--- config.mk ---
export PLATFORM = ihp-sg13g2
export DESIGN_NAME = seg7_scan_ctrl
export DESIGN_NICKNAME = d
export VERILOG_FILES = /design/src/rtl/seg7_scan_ctrl_pkg.sv /design/src/rtl/seg7_scan_ctrl_decode.sv /design/src/rtl/seg7_scan_ctrl.sv
export SDC_FILE = /design/constraint.sdc
export NUM_CORES = 1
export LEC_CHECK = 0
export BUFFER_PORTS_ARGS = -buffer_cell sg13g2_buf_2
export CAP_MARGIN = 20
export CORE_ASPECT_RATIO = 1.2
export CORE_MARGIN = 20
export CORE_UTILIZATION = 44
export DETAILED_ROUTE_END_ITERATION = 8
export GPL_ROUTABILITY_DRIVEN = 1
export MAX_ROUTING_LAYER = Metal4
export PLACE_DENSITY = 0.63
export SYNTH_ARGS = -nofsm -noshare
export SYNTH_HDL_FRONTEND = slang
export SYNTH_SLANG_ARGS = --single-unit
--- constraint.sdc ---
create_clock -name CLK -period 1.3 [get_ports CLK]
set_input_delay 0.26 -clock CLK [delete_from_list [all_inputs] [get_ports CLK]]
set_output_delay 0.26 -clock CLK [all_outputs]
set_load 0.005 [all_outputs]
--- src/rtl/seg7_scan_ctrl_pkg.sv ---
// Shared constants for the 4-digit multiplexed seven-segment scanner:
// active-low segment patterns, digit count and the per-slot FSM encoding.
package seg7_scan_ctrl_pkg;

  localparam int NUM_DIGITS = 4;

  // Segment order is {g,f,e,d,c,b,a}; a 0 lights the segment.
  localparam logic [6:0] SEG_OFF = 7'h7F;
  localparam logic [6:0] SEG_0   = 7'h40;
  localparam logic [6:0] SEG_1   = 7'h79;
  localparam logic [6:0] SEG_2   = 7'h24;
  localparam logic [6:0] SEG_3   = 7'h30;
  localparam logic [6:0] SEG_4   = 7'h19;
  localparam logic [6:0] SEG_5   = 7'h12;
  localparam logic [6:0] SEG_6   = 7'h02;
  localparam logic [6:0] SEG_7   = 7'h78;
  localparam logic [6:0] SEG_8   = 7'h00;
  localparam logic [6:0] SEG_9   = 7'h10;

  typedef enum logic {
    ST_BLANK = 1'b0,
    ST_DRIVE = 1'b1
  } slot_state_e;

endpackage

--- src/rtl/seg7_scan_ctrl_decode.sv ---
// Combinational BCD-to-seven-segment decode; codes 10..15 show nothing.
module seg7_decode
  import seg7_scan_ctrl_pkg::*;
(
  input  logic [3:0] bcd,
  output logic [6:0] seg
);

  always_comb begin
    seg = SEG_OFF;
    case (bcd)
      4'd0:    seg = SEG_0;
      4'd1:    seg = SEG_1;
      4'd2:    seg = SEG_2;
      4'd3:    seg = SEG_3;
      4'd4:    seg = SEG_4;
      4'd5:    seg = SEG_5;
      4'd6:    seg = SEG_6;
      4'd7:    seg = SEG_7;
      4'd8:    seg = SEG_8;
      4'd9:    seg = SEG_9;
      default: seg = SEG_OFF;
    endcase
  end

endmodule

--- src/rtl/seg7_scan_ctrl.sv ---
// Four-digit multiplexed seven-segment scanner with blanking guard band,
// double-buffered display value (frame-aligned update) and leading-zero blanking.
module seg7_scan_ctrl
  import seg7_scan_ctrl_pkg::*;
#(
  parameter int TICK_DIV  = 25000,
  parameter int BLANK_CYC = 500
) (
  input  logic        CLK,
  input  logic        RST,
  input  logic        LD,
  input  logic [15:0] DIN,
  input  logic        LZB,
  output logic [6:0]  SEG,
  output logic [3:0]  K,
  output logic        PEND,
  output logic        FRAME
);

  localparam int CW = (TICK_DIV > 1) ? $clog2(TICK_DIV) : 1;
  localparam logic [CW-1:0] CNT_LAST  = CW'(TICK_DIV - 1);
  localparam logic [CW-1:0] CNT_BLANK = CW'(BLANK_CYC);

  generate
    if (TICK_DIV < 2 || BLANK_CYC <= 0 || BLANK_CYC >= TICK_DIV) begin : g_bad_params
      $error("seg7_scan_ctrl: need TICK_DIV >= 2 and 0 < BLANK_CYC < TICK_DIV");
    end
  endgenerate

  logic [CW-1:0] cnt_q, cnt_d;
  logic [1:0]    dig_q, dig_d;
  slot_state_e   state_q, state_d;
  logic [15:0]   disp_q, disp_d;
  logic [15:0]   shadow_q, shadow_d;
  logic          pend_q, pend_d;
  logic          frame_q, frame_d;
  logic          wrap, xfer;

  always_comb begin
    wrap     = (cnt_q == CNT_LAST);
    cnt_d    = wrap ? '0 : cnt_q + 1'b1;
    dig_d    = wrap ? dig_q + 2'd1 : dig_q;
    // Transfer only at the very end of digit 3 so a frame never mixes values.
    xfer     = wrap && (dig_q == 2'd3) && pend_q;
    disp_d   = xfer ? shadow_q : disp_q;
    shadow_d = LD ? DIN : shadow_q;
    pend_d   = LD | (pend_q & ~xfer);
    state_d  = (cnt_d < CNT_BLANK) ? ST_BLANK : ST_DRIVE;
    frame_d  = (cnt_d == '0) && (dig_d == 2'd0);
  end

  always_ff @(posedge CLK) begin
    if (RST) begin
      cnt_q    <= '0;
      dig_q    <= 2'd0;
      state_q  <= ST_BLANK;
      disp_q   <= 16'h0000;
      shadow_q <= 16'h0000;
      pend_q   <= 1'b0;
      frame_q  <= 1'b0;
    end else begin
      cnt_q    <= cnt_d;
      dig_q    <= dig_d;
      state_q  <= state_d;
      disp_q   <= disp_d;
      shadow_q <= shadow_d;
      pend_q   <= pend_d;
      frame_q  <= frame_d;
    end
  end

  logic [3:0] nibble;
  logic [6:0] dec_seg;
  logic       lz_blank;

  always_comb begin
    nibble = disp_q[{dig_q, 2'b00} +: 4];
    // A digit is a leading zero when it and every digit to its left are zero.
    case (dig_q)
      2'd3:    lz_blank = (disp_q[15:12] == 4'h0);
      2'd2:    lz_blank = (disp_q[15:8]  == 8'h00);
      2'd1:    lz_blank = (disp_q[15:4]  == 12'h000);
      default: lz_blank = 1'b0;
    endcase
    lz_blank = lz_blank & LZB;
  end

  seg7_decode u_decode (
    .bcd (nibble),
    .seg (dec_seg)
  );

  always_comb begin
    if (state_q == ST_BLANK) begin
      K   = 4'b1111;
      SEG = SEG_OFF;
    end else begin
      K   = ~(NUM_DIGITS'(1) << dig_q);
      SEG = lz_blank ? SEG_OFF : dec_seg;
    end
  end

  assign PEND  = pend_q;
  assign FRAME = frame_q;

endmodule

## After elaboration in Yosys (flattened, before gate mapping)

Memory sizes are Yosys's and may differ from the RTL's.
Index checks and enable logic that the tools add are counted.

| operators by class | value |
|---|---|
| shift-type cells | 2 |
| magnitude comparators | 1 |
| add/sub/neg operators | 2 |
| bitwise gates (word level) | 5 |
| equality and inequality tests | 4 |
| reductions and logical operators | 8 |
| muxes and demuxes | 7 |

Operator list:

| cell | number |
|---|---|
| $shiftx 16x5->4 | 1 |
| $add 15x1->15 const B | 1 |
| $eq 15x15->1 const B | 1 |
| $logic_not 15->1 | 1 |
| $lt 15x9->1 const B | 1 |
| $mux 15 | 1 |
| $mux 7 | 2 |
| $logic_not 12->1 | 1 |
| $logic_not 8->1 | 1 |
| $eq 2x2->1 const B | 2 |
| $logic_not 4->1 | 1 |
| $mux 4 | 1 |
| $not 4->4 | 1 |
| $shl 1x2->4 const A | 1 |
| $logic_and 1x1->1 | 3 |
| $pmux 1 s3 | 1 |
| $add 2x1->2 const B | 1 |
| $and 1x1->1 | 2 |
| $eq 2x1->1 const B | 1 |
| $logic_not 2->1 | 1 |
| $mux 2 | 1 |
| $mux 1 | 1 |
| $not 1->1 | 1 |
| $or 1x1->1 | 1 |

| word-level totals | value |
|---|---|
| bits of input ports | 20 |
| output and inout bits | 13 |
| memories | 1 |
| logic and storage cells | 37 |
| register bits after elaboration | 52 |
| bits in read-only memories | 112 |

Memory list:

| name | words | bits a word | rd ports | clocked after memory_dff | wr ports | RTL line | RTL |
|---|---|---|---|---|---|---|---|
| (no name shown) | 16 | 7 | 1 | 0 | 0 | seg7_scan_ctrl_decode.sv:11 | `case (bcd)` |

## Depth between registers and ports, before layout

Gate-level depths: netlist of the first run.

| logic depth | value |
|---|---|
| depth after elaboration | 6 |
| depth in mapped cells | 8 |
| depth with buffers taken out | 5 |

## By module

Synthesis of the first run repeated with hierarchy kept, for this count alone.

| unflattened totals | value |
|---|---|
| cells, all modules | 319 |
| area, all modules | 5221.7 µm² |

Modules (own cells, without submodules):

| module | area each (µm²) | times used | cells each | seq. area each (µm²) |
|---|---|---|---|---|
| seg7_scan_ctrl | 4984.1 | 1 | 293 | 2547.4 |
| seg7_decode | 237.6 | 1 | 26 | 0.0 |

## Least setup slack after synthesis of the first run

OpenSTA, ideal clock, no wires.

| path | value |
|---|---|
| path type | register -> output |
| start point | reg dig_q[0] |
| end point | out SEG[3] |
| path buffers | 1 |
| arrival time | 1.023 ns |
| setup slack | 0.017 ns |
| data required time | 1.040 ns |
| stages on the path, launching flop included | 7 |
| cells stage by stage | dfrbpq_1 -> buf_2 -> mux4_1 -> or2_1 -> nor3_1 -> a21oi_1 -> nand3_1 |

| between the ends | value |
|---|---|
| longest elaborated chain between the ends | 5 |
| elaborated cells on any way between the ends | 9 |
| classes of those cells | eq/ne (3); shift (1); mux (3); bitwise (1); memory (1) |

RTL lines:

| element | RTL line | RTL |
|---|---|---|
| from (decl) | seg7_scan_ctrl.sv:31 | `logic [1:0] dig_q, dig_d;` |
| from (signal assigned) | seg7_scan_ctrl.sv:63 | `dig_q <= dig_d;` |
| parallel branches: the longest is 3 deep, another holds $mem_v2 16x7 | -- |  |
| $mux 7 * | seg7_scan_ctrl.sv:99 | `SEG = lz_blank ? SEG_OFF : dec_seg;` |
| $mux 7 * | seg7_scan_ctrl.sv:94 | `if (state_q == ST_BLANK) begin` |
| to (decl) | seg7_scan_ctrl.sv:14 | `output logic [6:0] SEG,` |

Every way passes the cells marked *.

## Worst setup path in the final report of the first run

Same ends and word-level chain as after synthesis.

==> flow_summary.json, run 1 <==
{
  "power.sequential.fraction_pct": 75.3,
  "gr-total-overflow": 0,
  "avgViaCountPerCell": 5.55,
  "timing_worst_setup_path_type": "flip-flop to output pin",
  "worst_slew_margin_rel_pct": 90.9,
  "initialDrtViolationCount": 160,
  "syn_area_sq_mm": 0.00511,
  "min_period_ns": 1.51,
  "tightest_slew_ns": 0.228,
  "route.vias.total": 2453,
  "highest_layer": "Metal4",
  "dp.final_hpwl_um": 6950,
  "combinational_cell_fraction_of_total_power_pct": 4.1,
  "data_arrival_critical_path_ns": 1.25,
  "power_leakage_uw": 0.326,
  "drt-metal2-wl_um": 4730,
  "path_max_fanout": 5,
  "post_synth.cell_area_avg_sq_um": 16.5,
  "antenna_violating_nets_post_route": 0,
  "metal3_wirelength_um": 4150,
  "setup-violations-final": 7,
  "finish.instance_area_sq_mm": 0.00625,
  "path_clk_slew_ns": 0.05,
  "timing.critical_path.cells": "mux4_1 > or2_2 > nor3_2 > a21oi_2 > nand3_1 > buf_2",
  "nWellTaps": 0,
  "ctsLongestPathBuffers": 2,
  "final_layout_size_suffix_gt1_share_pct": 18.1,
  "synthesis.yosys.warnings": 1,
  "wire_per_inst_um": 20.5,
  "drt_first_pass_iters": 4,
  "crit_slowest_cell": "sg13g2_mux4_1",
  "fmax_ghz": 0.660,
  "share_of_total_power_in_the_clock_network_pct": 20.7,
  "via_count_of_the_first_global_routing_pass": 2542,
  "die_area_sq_mm": 0.0219,
  "cts_tree": "done",
  "core_util_final_pct": 56.3,
  "fanout_violations": 0,
  "critical_path.endpoint_type": "output pin",
  "internal_power_uw": 2510,
  "core_area_sq_mm": 0.0111,
  "groute.usage.overall_pct": 8.21,
  "power-per-cell-area_mw_per_mm2": 470,
  "wl_metal4_um": 168,
  "timing.final.max_slew_violations": 0,
  "floorplan_row_count": 30,
  "instances_no_fill": 442,
  "tritoncts_num_sinks": 52,
  "switching_share_pct": 14.5,
  "maximum_ir_drop_on_the_vdd_rail_mv": 10.3,
  "final.hold.worst_slack_ns": 0.197,
  "starting_density_of_the_core_pct": 46.0,
  "syn-instance-count": 310,
  "holdCritPathClass": "primary input to flip-flop",
  "postPlaceCellArea_sq_mm": 0.00589,
  "power.switching_uw": 425,
  "floorplan.die.width_um": 138,
  "grt_start_max_net_pins": 9,
  "run_status": "finished with violations",
  "final_net_count": 460,
  "antenna-diode-count": 0,
  "synth_cell_types": 32,
  "hold_viol_final": 0,
  "fin_worst_skew_ns": 0.00510,
  "post-route-period-util_pct": 116,
  "antenna_found_initial": 0,
  "synth-seq-area-share_pct": 49.8,
  "postSynth.topFlopCell": "sg13g2_dfrbpq_1",
  "htree_num_levels": 3,
  "yosysTopAreaCellShare_pct": 49.8,
  "failed_checks": "negative setup slack",
  "global_route_wire_length_before_repair_um": 14600,
  "clk_latency_ns": 0.24,
  "final_critical_path_setup_slack_ns": -0.214,
  "netlist_top_cells_area": "sg13g2_dfrbpq_1, sg13g2_nand2_1, sg13g2_a21oi_1",
  "pin_count": 33,
  "max-cap-violations": 0,
  "finalWirelength_um": 9040,
  "crit_path_max_incr_delay_ns": 0.30,
  "syn_to_final_growth_pct": 22.2,
  "cts_bufs_inserted": 9,
  "ys_ff_latch": 52,
  "finalPower_uw": 2940,
  "cts_hold_repair.buffers": 0,
  "synthDominantAreaCellType": "sg13g2_dfrbpq_1",
  "finalWeightedCongestion": 0.621,
  "port_buffers": 32,
  "cts-root-buf": "sg13g2_buf_4",
  "drt_drc_violations_left": 0,
  "placed_cells_incl_taps": 418,
  "required_ns": 1.04,
  "die_y_um": 158,
  "critical_path.startpoint_type": "flip-flop",
  "rsz0062_at_grt": "yes"
}
[final cells by class]
cell class / count / area [sq um]
Fill cell: 632 / 4860
Sequential cell: 52 / 2550
Multi-Input combinational cell: 234 / 2390
Timing Repair Buffer: 85 / 746
Tie cell: 52 / 377
Clock buffer: 9 / 131
Inverter: 6 / 32.7
Clock inverter: 4 / 21.8
[Yosys cell counts, types with 3 or more instances]
cell type and instances:
sg13g2_a21oi_1 41, sg13g2_nor4_1 4, sg13g2_buf_1 9, sg13g2_dfrbpq_1 52
sg13g2_or2_1 5, sg13g2_nor3_1 6, sg13g2_nand3_1 8, sg13g2_buf_8 4
sg13g2_xor2_1 6, sg13g2_mux4_1 4, sg13g2_inv_1 6, sg13g2_xnor2_1 10
sg13g2_buf_2 3, sg13g2_nor2_1 22, sg13g2_nand2_1 60, sg13g2_a22oi_1 4
sg13g2_and2_1 4, sg13g2_o21ai_1 11, sg13g2_nand2b_1 20, sg13g2_nor4_2 4
sg13g2_nand4_1 9, sg13g2_nor2b_1 3, sg13g2_and4_1 4
[worst max-delay path: cells and delay by family (launching register included)]
kind            cells  cell delay, ns
simple gates        3            0.35
mux                 1            0.30
flops               1            0.26
buf+inv             1            0.08
compound gates      1            0.04
[per-stage QoR]
stage	setup WS (ns)	TNS [ns]
floorplan	0.0170	0
global placement	-0.00864	-0.00864
detailed placement	-0.0391	-0.0564
CTS	-0.198	-1.14
global route	-0.298	-1.93
finish	-0.214	-1.29
[cells in the final DEF, fill, tap and decap left out, types with 2 or more instances in the layout]
cell type	netlist	layout
sg13g2_a21oi_1	41	38
sg13g2_a21oi_2	0	3
sg13g2_a22oi_1	4	4
sg13g2_and2_1	4	2
sg13g2_and2_2	0	2
sg13g2_and4_1	4	2
sg13g2_and4_2	0	2
sg13g2_buf_1	9	39
sg13g2_buf_2	3	41
sg13g2_buf_4	1	12
sg13g2_buf_8	4	2
sg13g2_dfrbpq_1	52	50
sg13g2_dfrbpq_2	0	2
sg13g2_inv_1	6	10
sg13g2_mux4_1	4	4
sg13g2_nand2_1	60	58
sg13g2_nand2_2	0	2
sg13g2_nand2b_1	20	20
sg13g2_nand3_1	8	8
sg13g2_nand3b_1	2	2
sg13g2_nand4_1	9	9
sg13g2_nor2_1	22	19
sg13g2_nor2_2	1	4
sg13g2_nor2b_1	3	2
sg13g2_nor3_1	6	5
sg13g2_nor3_2	1	2
sg13g2_nor4_1	4	3
sg13g2_nor4_2	4	5
sg13g2_o21ai_1	11	11
sg13g2_or2_1	5	4
sg13g2_tiehi	1	52
sg13g2_xnor2_1	10	10
sg13g2_xor2_1	6	6
[flip-flops by register name, indices dropped and copies added, names as in the netlist]
register and flops:
state_q 1, disp_q 16, shadow_q 16, FRAME 1, cnt_q 15, PEND 1, dig_q 2
[power groups by stage]
stage	Sequential, uW	Clock (uW)	Combinational, uW
2_1_floorplan	2240	0	68.0
3_3_place_gp	2240	0	113
3_5_place_dp	2240	0	116
4_1_cts	2210	633	117
5_1_grt	2210	693	135
6_report	2210	607	119
[cell families (layout without fill, tap and decap cells)]
group                  after synthesis  in the layout  synth area share, %
AND/OR/NAND/NOR                    156            156                 27.2
buffers and inverters               23            104                 4.58
AO/OA/AOI/OAI                       57             57                 10.3
other                                1             52                0.142
multiplexers                         5              5                 3.34
XOR/XNOR                            16             16                 4.54
flip-flops                          52             52                 49.8
[routing by layer]
layer | vias to the layer above | global-route usage [%]
Metal1 | 1320 | -
Metal2 | 1091 | 14.8
Metal3 | 42 | 9.41
Metal4 | 0 | 0
Metal5 | - | -
[repair_timing]
action / 4_1_cts / 5_1_grt
setup buffers: 4 / 7
setup endpoints to repair: 8 / 26
resized for setup: 9 / 21
pin swaps: 3 / 15
[final timing paths]
| kind | from | endpoint | slack, ns | depth (start not counted) |
|---|---|---|---|---|
| setup reg to reg | cnt_q[9] | disp_q[13] | 0.06 | 6 |
| setup / recovery | dig_q[0] | SEG[3] | -0.21 | 6 |
| hold / removal | DIN[8] | shadow_q[8] | 0.20 | 3 |
| hold reg to reg | shadow_q[8] | disp_q[8] | 0.31 | 2 |
Note: power is estimated with default switching activity, not from simulation.
==> run 2, diff against run 1 <==
--- a/config.mk
+++ b/config.mk
@@ -10,6 +10,7 @@
 export CORE_ASPECT_RATIO = 1.2
 export CORE_MARGIN = 20
 export CORE_UTILIZATION = 44
+export CTS_BUF_LIST = sg13g2_buf_4
 export DETAILED_ROUTE_END_ITERATION = 8
 export GPL_ROUTABILITY_DRIVEN = 1
 export MAX_ROUTING_LAYER = Metal4
==> constraint.sdc (replaced) <==
create_clock -name CLK -period 1.3 [get_ports CLK]
set_input_delay 0.065 -clock CLK [delete_from_list [all_inputs] [get_ports CLK]]
set_output_delay 0.065 -clock CLK [all_outputs]
set_load 0.005 [all_outputs]
==> run 2 against run 1 <==
Net effect:
- the flow still finishes with violations (negative setup slack)
- clock power grew 2%
- non-clock buffer count grew 11
- flip-flop and latch count is the same
- sequential power is essentially flat
- via count shrank 0.45%
- global-route usage is essentially flat
- register-to-register slack gained 0.03 ns
- clock skew shrank 0.00064 ns
- power grew 1.3%
- critical path type unchanged
- largest cell class unchanged
==> flow_summary.json, run 2 (synthesis gave the netlist of run 1 again) <==
{
  "run_status": "finished with violations",
  "failed_checks": "negative setup slack",
  "floorplan_row_count": 30,
  "crit_slowest_cell": "sg13g2_mux4_1",
  "power_leakage_uw": 0.314,
  "finalWirelength_um": 8870,
  "die_y_um": 158,
  "floorplan.die.width_um": 138,
  "finalPower_uw": 2970,
  "gr-total-overflow": 0,
  "fillers": 629,
  "final_layout_size_suffix_gt1_share_pct": 17.7,
  "timing_worst_setup_path_type": "flip-flop to output pin",
  "power.sequential.fraction_pct": 74.3,
  "antenna_violating_nets_post_route": 0,
  "data_arrival_critical_path_ns": 1.26,
  "critical-path-top-cell-by-count": "sg13g2_buf_2",
  "grt_start_max_net_pins": 9,
  "path_clk_slew_ns": 0.05,
  "critical_path.endpoint_type": "output pin",
  "hold_viol_final": 0,
  "via_count_of_the_first_global_routing_pass": 2532,
  "cts-root-buf": "sg13g2_buf_4",
  "final_critical_path_setup_slack_ns": -0.0249,
  "final_net_count": 471,
  "holdCritPathClass": "primary input to flip-flop",
  "max-cap-violations": 0,
  "ctsLongestPathBuffers": 2,
  "dp.final_hpwl_um": 6660,
  "global_route_wire_length_before_repair_um": 14600,
  "instances_no_fill": 453,
  "syn_to_final_growth_pct": 26.3,
  "power.switching_uw": 440,
  "cts_tree": "done",
  "die_area_sq_mm": 0.0219,
  "timing.critical_path.cells": "mux4_1 > and2_2 > buf_2 > a21oi_2 > nand3b_1 > buf_2",
  "min_period_ns": 1.32,
  "port_buffers": 32,
  "post-route-period-util_pct": 102,
  "htree_num_levels": 3,
  "dpl_worst_slack_ns": 0.0562,
  "worst_slew_margin_rel_pct": 92.0,
  "highest_layer": "Metal4",
  "drt-metal2-wl_um": 4700,
  "route.vias.total": 2442,
  "fin_worst_skew_ns": 0.00446,
  "share_of_total_power_in_the_clock_network_pct": 20.8,
  "combinational_cell_fraction_of_total_power_pct": 4.9,
  "placed_cells_incl_taps": 413,
  "finalWeightedCongestion": 0.617,
  "nWellTaps": 0,
  "fanout_violations": 0,
  "tritoncts_num_sinks": 52,
  "timing.final.max_slew_violations": 0,
  "critical_path.startpoint_type": "flip-flop",
  "pin_count": 33,
  "maximum_ir_drop_on_the_vdd_rail_mv": 5.45,
  "cts_bufs_inserted": 9,
  "rsz0062_at_grt": "yes",
  "avgViaCountPerCell": 5.39,
  "required_ns": 1.24,
  "crit_path_max_incr_delay_ns": 0.31,
  "initialDrtViolationCount": 131,
  "path_max_fanout": 5,
  "clk_latency_ns": 0.24,
  "power-per-cell-area_mw_per_mm2": 460,
  "setup-tns-final_ns": -0.0831,
  "fmax_ghz": 0.755,
  "drt_first_pass_iters": 4,
  "drt_drc_violations_left": 0,
  "setup-violations-final": 4,
  "core_area_sq_mm": 0.0111,
  "switching_share_pct": 14.8,
  "antenna-diode-count": 0,
  "antenna_found_initial": 0,
  "groute.usage.overall_pct": 8.22,
  "wl_metal4_um": 104,
  "tightest_slew_ns": 0.201,
  "biggestRegsByFlops": "disp_q (16), shadow_q (16), cnt_q (15)",
  "final_cell_mix": "sg13g2_nand2_1, sg13g2_tiehi, sg13g2_dfrbpq_1",
  "metal3_wirelength_um": 4060,
  "starting_density_of_the_core_pct": 46.0,
  "wire_per_inst_um": 19.6,
  "mostFrequentLayoutCell": "sg13g2_nand2_1",
  "internal_power_uw": 2530
}
run 2: final cells by class:
| type | instances | area, sq um | share of cell area (%) |
|---|---|---|---|
| sequential | 52 | 2550 | 39.5 |
| multi-input combinational | 234 | 2390 | 37.0 |
| timing repair buffer | 96 | 949 | 14.7 |
| tie | 52 | 377 | 5.84 |
| clock buffer | 9 | 131 | 2.02 |
| inverter | 6 | 34.5 | 0.534 |
| clock inverter | 4 | 21.8 | 0.337 |
run 2: worst paths after layout:
kind	start	to	slack, ns	cells after the start
min reg2reg	disp_q[3]	disp_q[3]	0.30	2
max	dig_q[0]	SEG[5]	-0.02	6
min	DIN[7]	shadow_q[7]	0.01	3
max reg2reg	cnt_q[1]	disp_q[5]	0.09	6
run 2: what timing repair did:
item,in CTS,in global routing
hold buffers,13,2
setup buffers,5,7
endpoints found under the hold margin,13,2
endpoints found under the setup margin,7,27
pin swaps,7,10
gates resized for setup,10,22
run 2: stage by stage:
stage	hold WS, ns	instance area (sq um)	util (%)
floorplan	0.171	5480	-
global placement	0.240	5840	52.6
detailed placement	0.244	5840	52.6
finish	0.0136	6460	58.2
global route	0.00377	6460	58.2
CTS	0.00135	6280	56.5
run 2: per-layer routing:
layer / vias to the layer above / track usage [%]
Metal5: - / -
Metal4: 0 / 0
Metal3: 24 / 9.21
Metal2: 1078 / 15.1
Metal1: 1340 / -
run 2: power groups by stage:
stage                     logic (uW)  registers [uW]  clock network (uW)
after floorplan                 68.0            2240                   0
after global placement           112            2240                   0
after detailed placement         114            2240                   0
after CTS                        138            2210                 642
after global routing             161            2210                 696
final                            144            2210                 619
run 2: worst max-delay path, delay by kind of cell (launching register included):
| family | cells | cell delay (ns) |
|---|---|---|
| muxes | 1 | 0.31 |
| DFF | 1 | 0.26 |
| and+or+nand+nor | 2 | 0.22 |
| buffers and inverters | 2 | 0.18 |
| AOI/OAI and AO/OA | 1 | 0.05 |
==> run 3, diff against run 2 <==
--- a/config.mk
+++ b/config.mk
@@ -15,6 +15,7 @@
 export GPL_ROUTABILITY_DRIVEN = 1
 export MAX_ROUTING_LAYER = Metal4
 export PLACE_DENSITY = 0.63
+export SKIP_CTS_REPAIR_TIMING = 1
 export SYNTH_ARGS = -nofsm -noshare
 export SYNTH_HDL_FRONTEND = slang
 export SYNTH_SLANG_ARGS = --single-unit
==> run 3 against run 2 <==
Net effect:
- the run still ends with negative setup slack unresolved
- clock-buffer cell count stayed put
- non-clock buffer count is 5 higher
- wire length rose by 1.7%
- global-route usage is 0.14 points lower
- highest routed layer unchanged
- final area grew 0.25%
- die area did not move
==> flow_summary.json, run 3 (synthesis gave the netlist of run 1 again) <==
{
  "run_status": "finished with violations",
  "failed_checks": "negative setup slack",
  "floorplan_row_count": 30,
  "cts_tree": "done",
  "required_ns": 1.24,
  "worst_slew_margin_rel_pct": 92.0,
  "path_clk_slew_ns": 0.05,
  "final_critical_path_setup_slack_ns": -0.0274,
  "final_net_count": 476,
  "dpl_worst_slack_ns": 0.0562,
  "cts_bufs_inserted": 9,
  "setup.reg_to_reg.worst_slack_ns": 0.10,
  "htree_num_levels": 3,
  "final.hold.worst_slack_ns": 0.00472,
  "grt_start_max_net_pins": 9,
  "crit-reg2reg-capture": "state_q",
  "biggestRegsByFlops": "disp_q (16), shadow_q (16), cnt_q (15)",
  "final_cell_mix": "sg13g2_nand2_1, sg13g2_tiehi, sg13g2_dfrbpq_1",
  "tightest_slew_ns": 0.201,
  "sequential_cell_area_sq_mm": 0.00255,
  "avgViaCountPerCell": 5.43,
  "multiInputGateArea_sq_mm": 0.00237,
  "setup-violations-final": 5,
  "wire_per_inst_um": 19.7,
  "crit_path_end": "SEG[5]",
  "antenna_violating_nets_post_route": 0,
  "pin_count": 33,
  "dp.final_hpwl_um": 6660,
  "finalPower_uw": 2970,
  "cts-root-buf": "sg13g2_buf_4",
  "groute.usage.overall_pct": 8.07,
  "antenna_found_initial": 0,
  "timing_worst_setup_path_type": "flip-flop to output pin",
  "critical_path.endpoint_type": "output pin",
  "port_buffers": 32,
  "hold_viol_final": 0,
  "worst_setup_path_startpoint": "dig_q[0]",
  "crit-reg2reg-launch": "cnt_q[4]",
  "critical_path.startpoint_type": "flip-flop",
  "drt_first_pass_iters": 4,
  "core_area_sq_mm": 0.0111,
  "power-per-cell-area_mw_per_mm2": 459,
  "final_layout_size_suffix_gt1_share_pct": 15.9,
  "ff2ff_path_depth": 6,
  "finalWirelength_um": 9030,
  "syn_to_final_growth_pct": 26.7,
  "antenna-diode-count": 0,
  "route.vias.total": 2486,
  "drt_drc_violations_left": 0,
  "fmax_ghz": 0.753,
  "fin_worst_skew_ns": 0.00442,
  "finalWeightedCongestion": 0.617,
  "fillers": 621,
  "via_count_of_the_first_global_routing_pass": 2459,
  "power_leakage_uw": 0.315,
  "post-route-period-util_pct": 102,
  "setup-tns-final_ns": -0.0791,
  "gr-total-overflow": 0,
  "mostFrequentLayoutCell": "sg13g2_nand2_1",
  "rsz0062_at_grt": "yes",
  "holdCritPathClass": "primary input to flip-flop",
  "initialDrtViolationCount": 110,
  "floorplan.die.width_um": 138,
  "timing.final.max_slew_violations": 0,
  "starting_density_of_the_core_pct": 46.0,
  "path_max_fanout": 6,
  "max-cap-violations": 0,
  "maximum_ir_drop_on_the_vdd_rail_mv": 5.51,
  "min_period_ns": 1.33,
  "die_area_sq_mm": 0.0219,
  "tritoncts_num_sinks": 52,
  "data_arrival_critical_path_ns": 1.26,
  "ctsLongestPathBuffers": 2,
  "fanout_violations": 0,
  "clk_latency_ns": 0.24,
  "die_y_um": 158,
  "global_route_wire_length_before_repair_um": 14200,
  "nWellTaps": 0
}
## run 3: critical path, cell delays in order, from the launching register on
cell,delay (ns)
sg13g2_dfrbpq_2,0.25
sg13g2_buf_8,0.10
sg13g2_mux4_1,0.30
sg13g2_buf_8,0.12
sg13g2_a21oi_1,0.07
sg13g2_nand3b_1,0.09
sg13g2_buf_2,0.10
## run 3: worst min path at each step
stage / startpoint / to / slack [ns] / cells past startpoint
6_report: DIN[4] / shadow_q[4] / 0.005 / 3
2_1_floorplan: DIN[15] / shadow_q[15] / 0.17 / 2
3_5_place_dp: DIN[15] / shadow_q[15] / 0.24 / 3
4_1_cts: DIN[14] / shadow_q[14] / -0.01 / 3
3_3_place_gp: DIN[14] / shadow_q[14] / 0.24 / 3
5_1_grt: DIN[7] / shadow_q[7] / 0.003 / 3
## run 3: metrics by stage
step	std cells	area, sq um	utilization, %
6_report	458	6470	58.3
2_1_floorplan	361	5480	-
5_1_grt	458	6470	58.3
3_3_place_gp	413	5840	52.6
4_1_cts	426	6000	54.0
3_5_place_dp	413	5840	52.6
## run 3: final cells by class
type                    instances  area share [%]
tie cells                      52            5.83
repair buffers                101            15.2
multi-input cells             234            36.6
inverters                       6           0.533
flip-flops and latches         52            39.4
clock buffers                   9            2.02
clock inverters                 4           0.336
## run 3: where the power goes
part           internal, uW  total (uW)  switching [uW]
Combinational          70.5         143            72.0
Clock                   265         621             356
Sequential             2200        2210            14.3
Total                  2530        2970             442
## run 3: per-layer routing
layer | vias to the layer above | track usage [%] | wire, um | share of wire, %
Metal3 | 26 | 9.22 | 4100 | 45
Metal2 | 1105 | 14.6 | 4800 | 53
Metal1 | 1355 | - | - | -
Metal4 | 0 | 0 | 120 | 1.3
Metal5 | - | - | 0 | 0
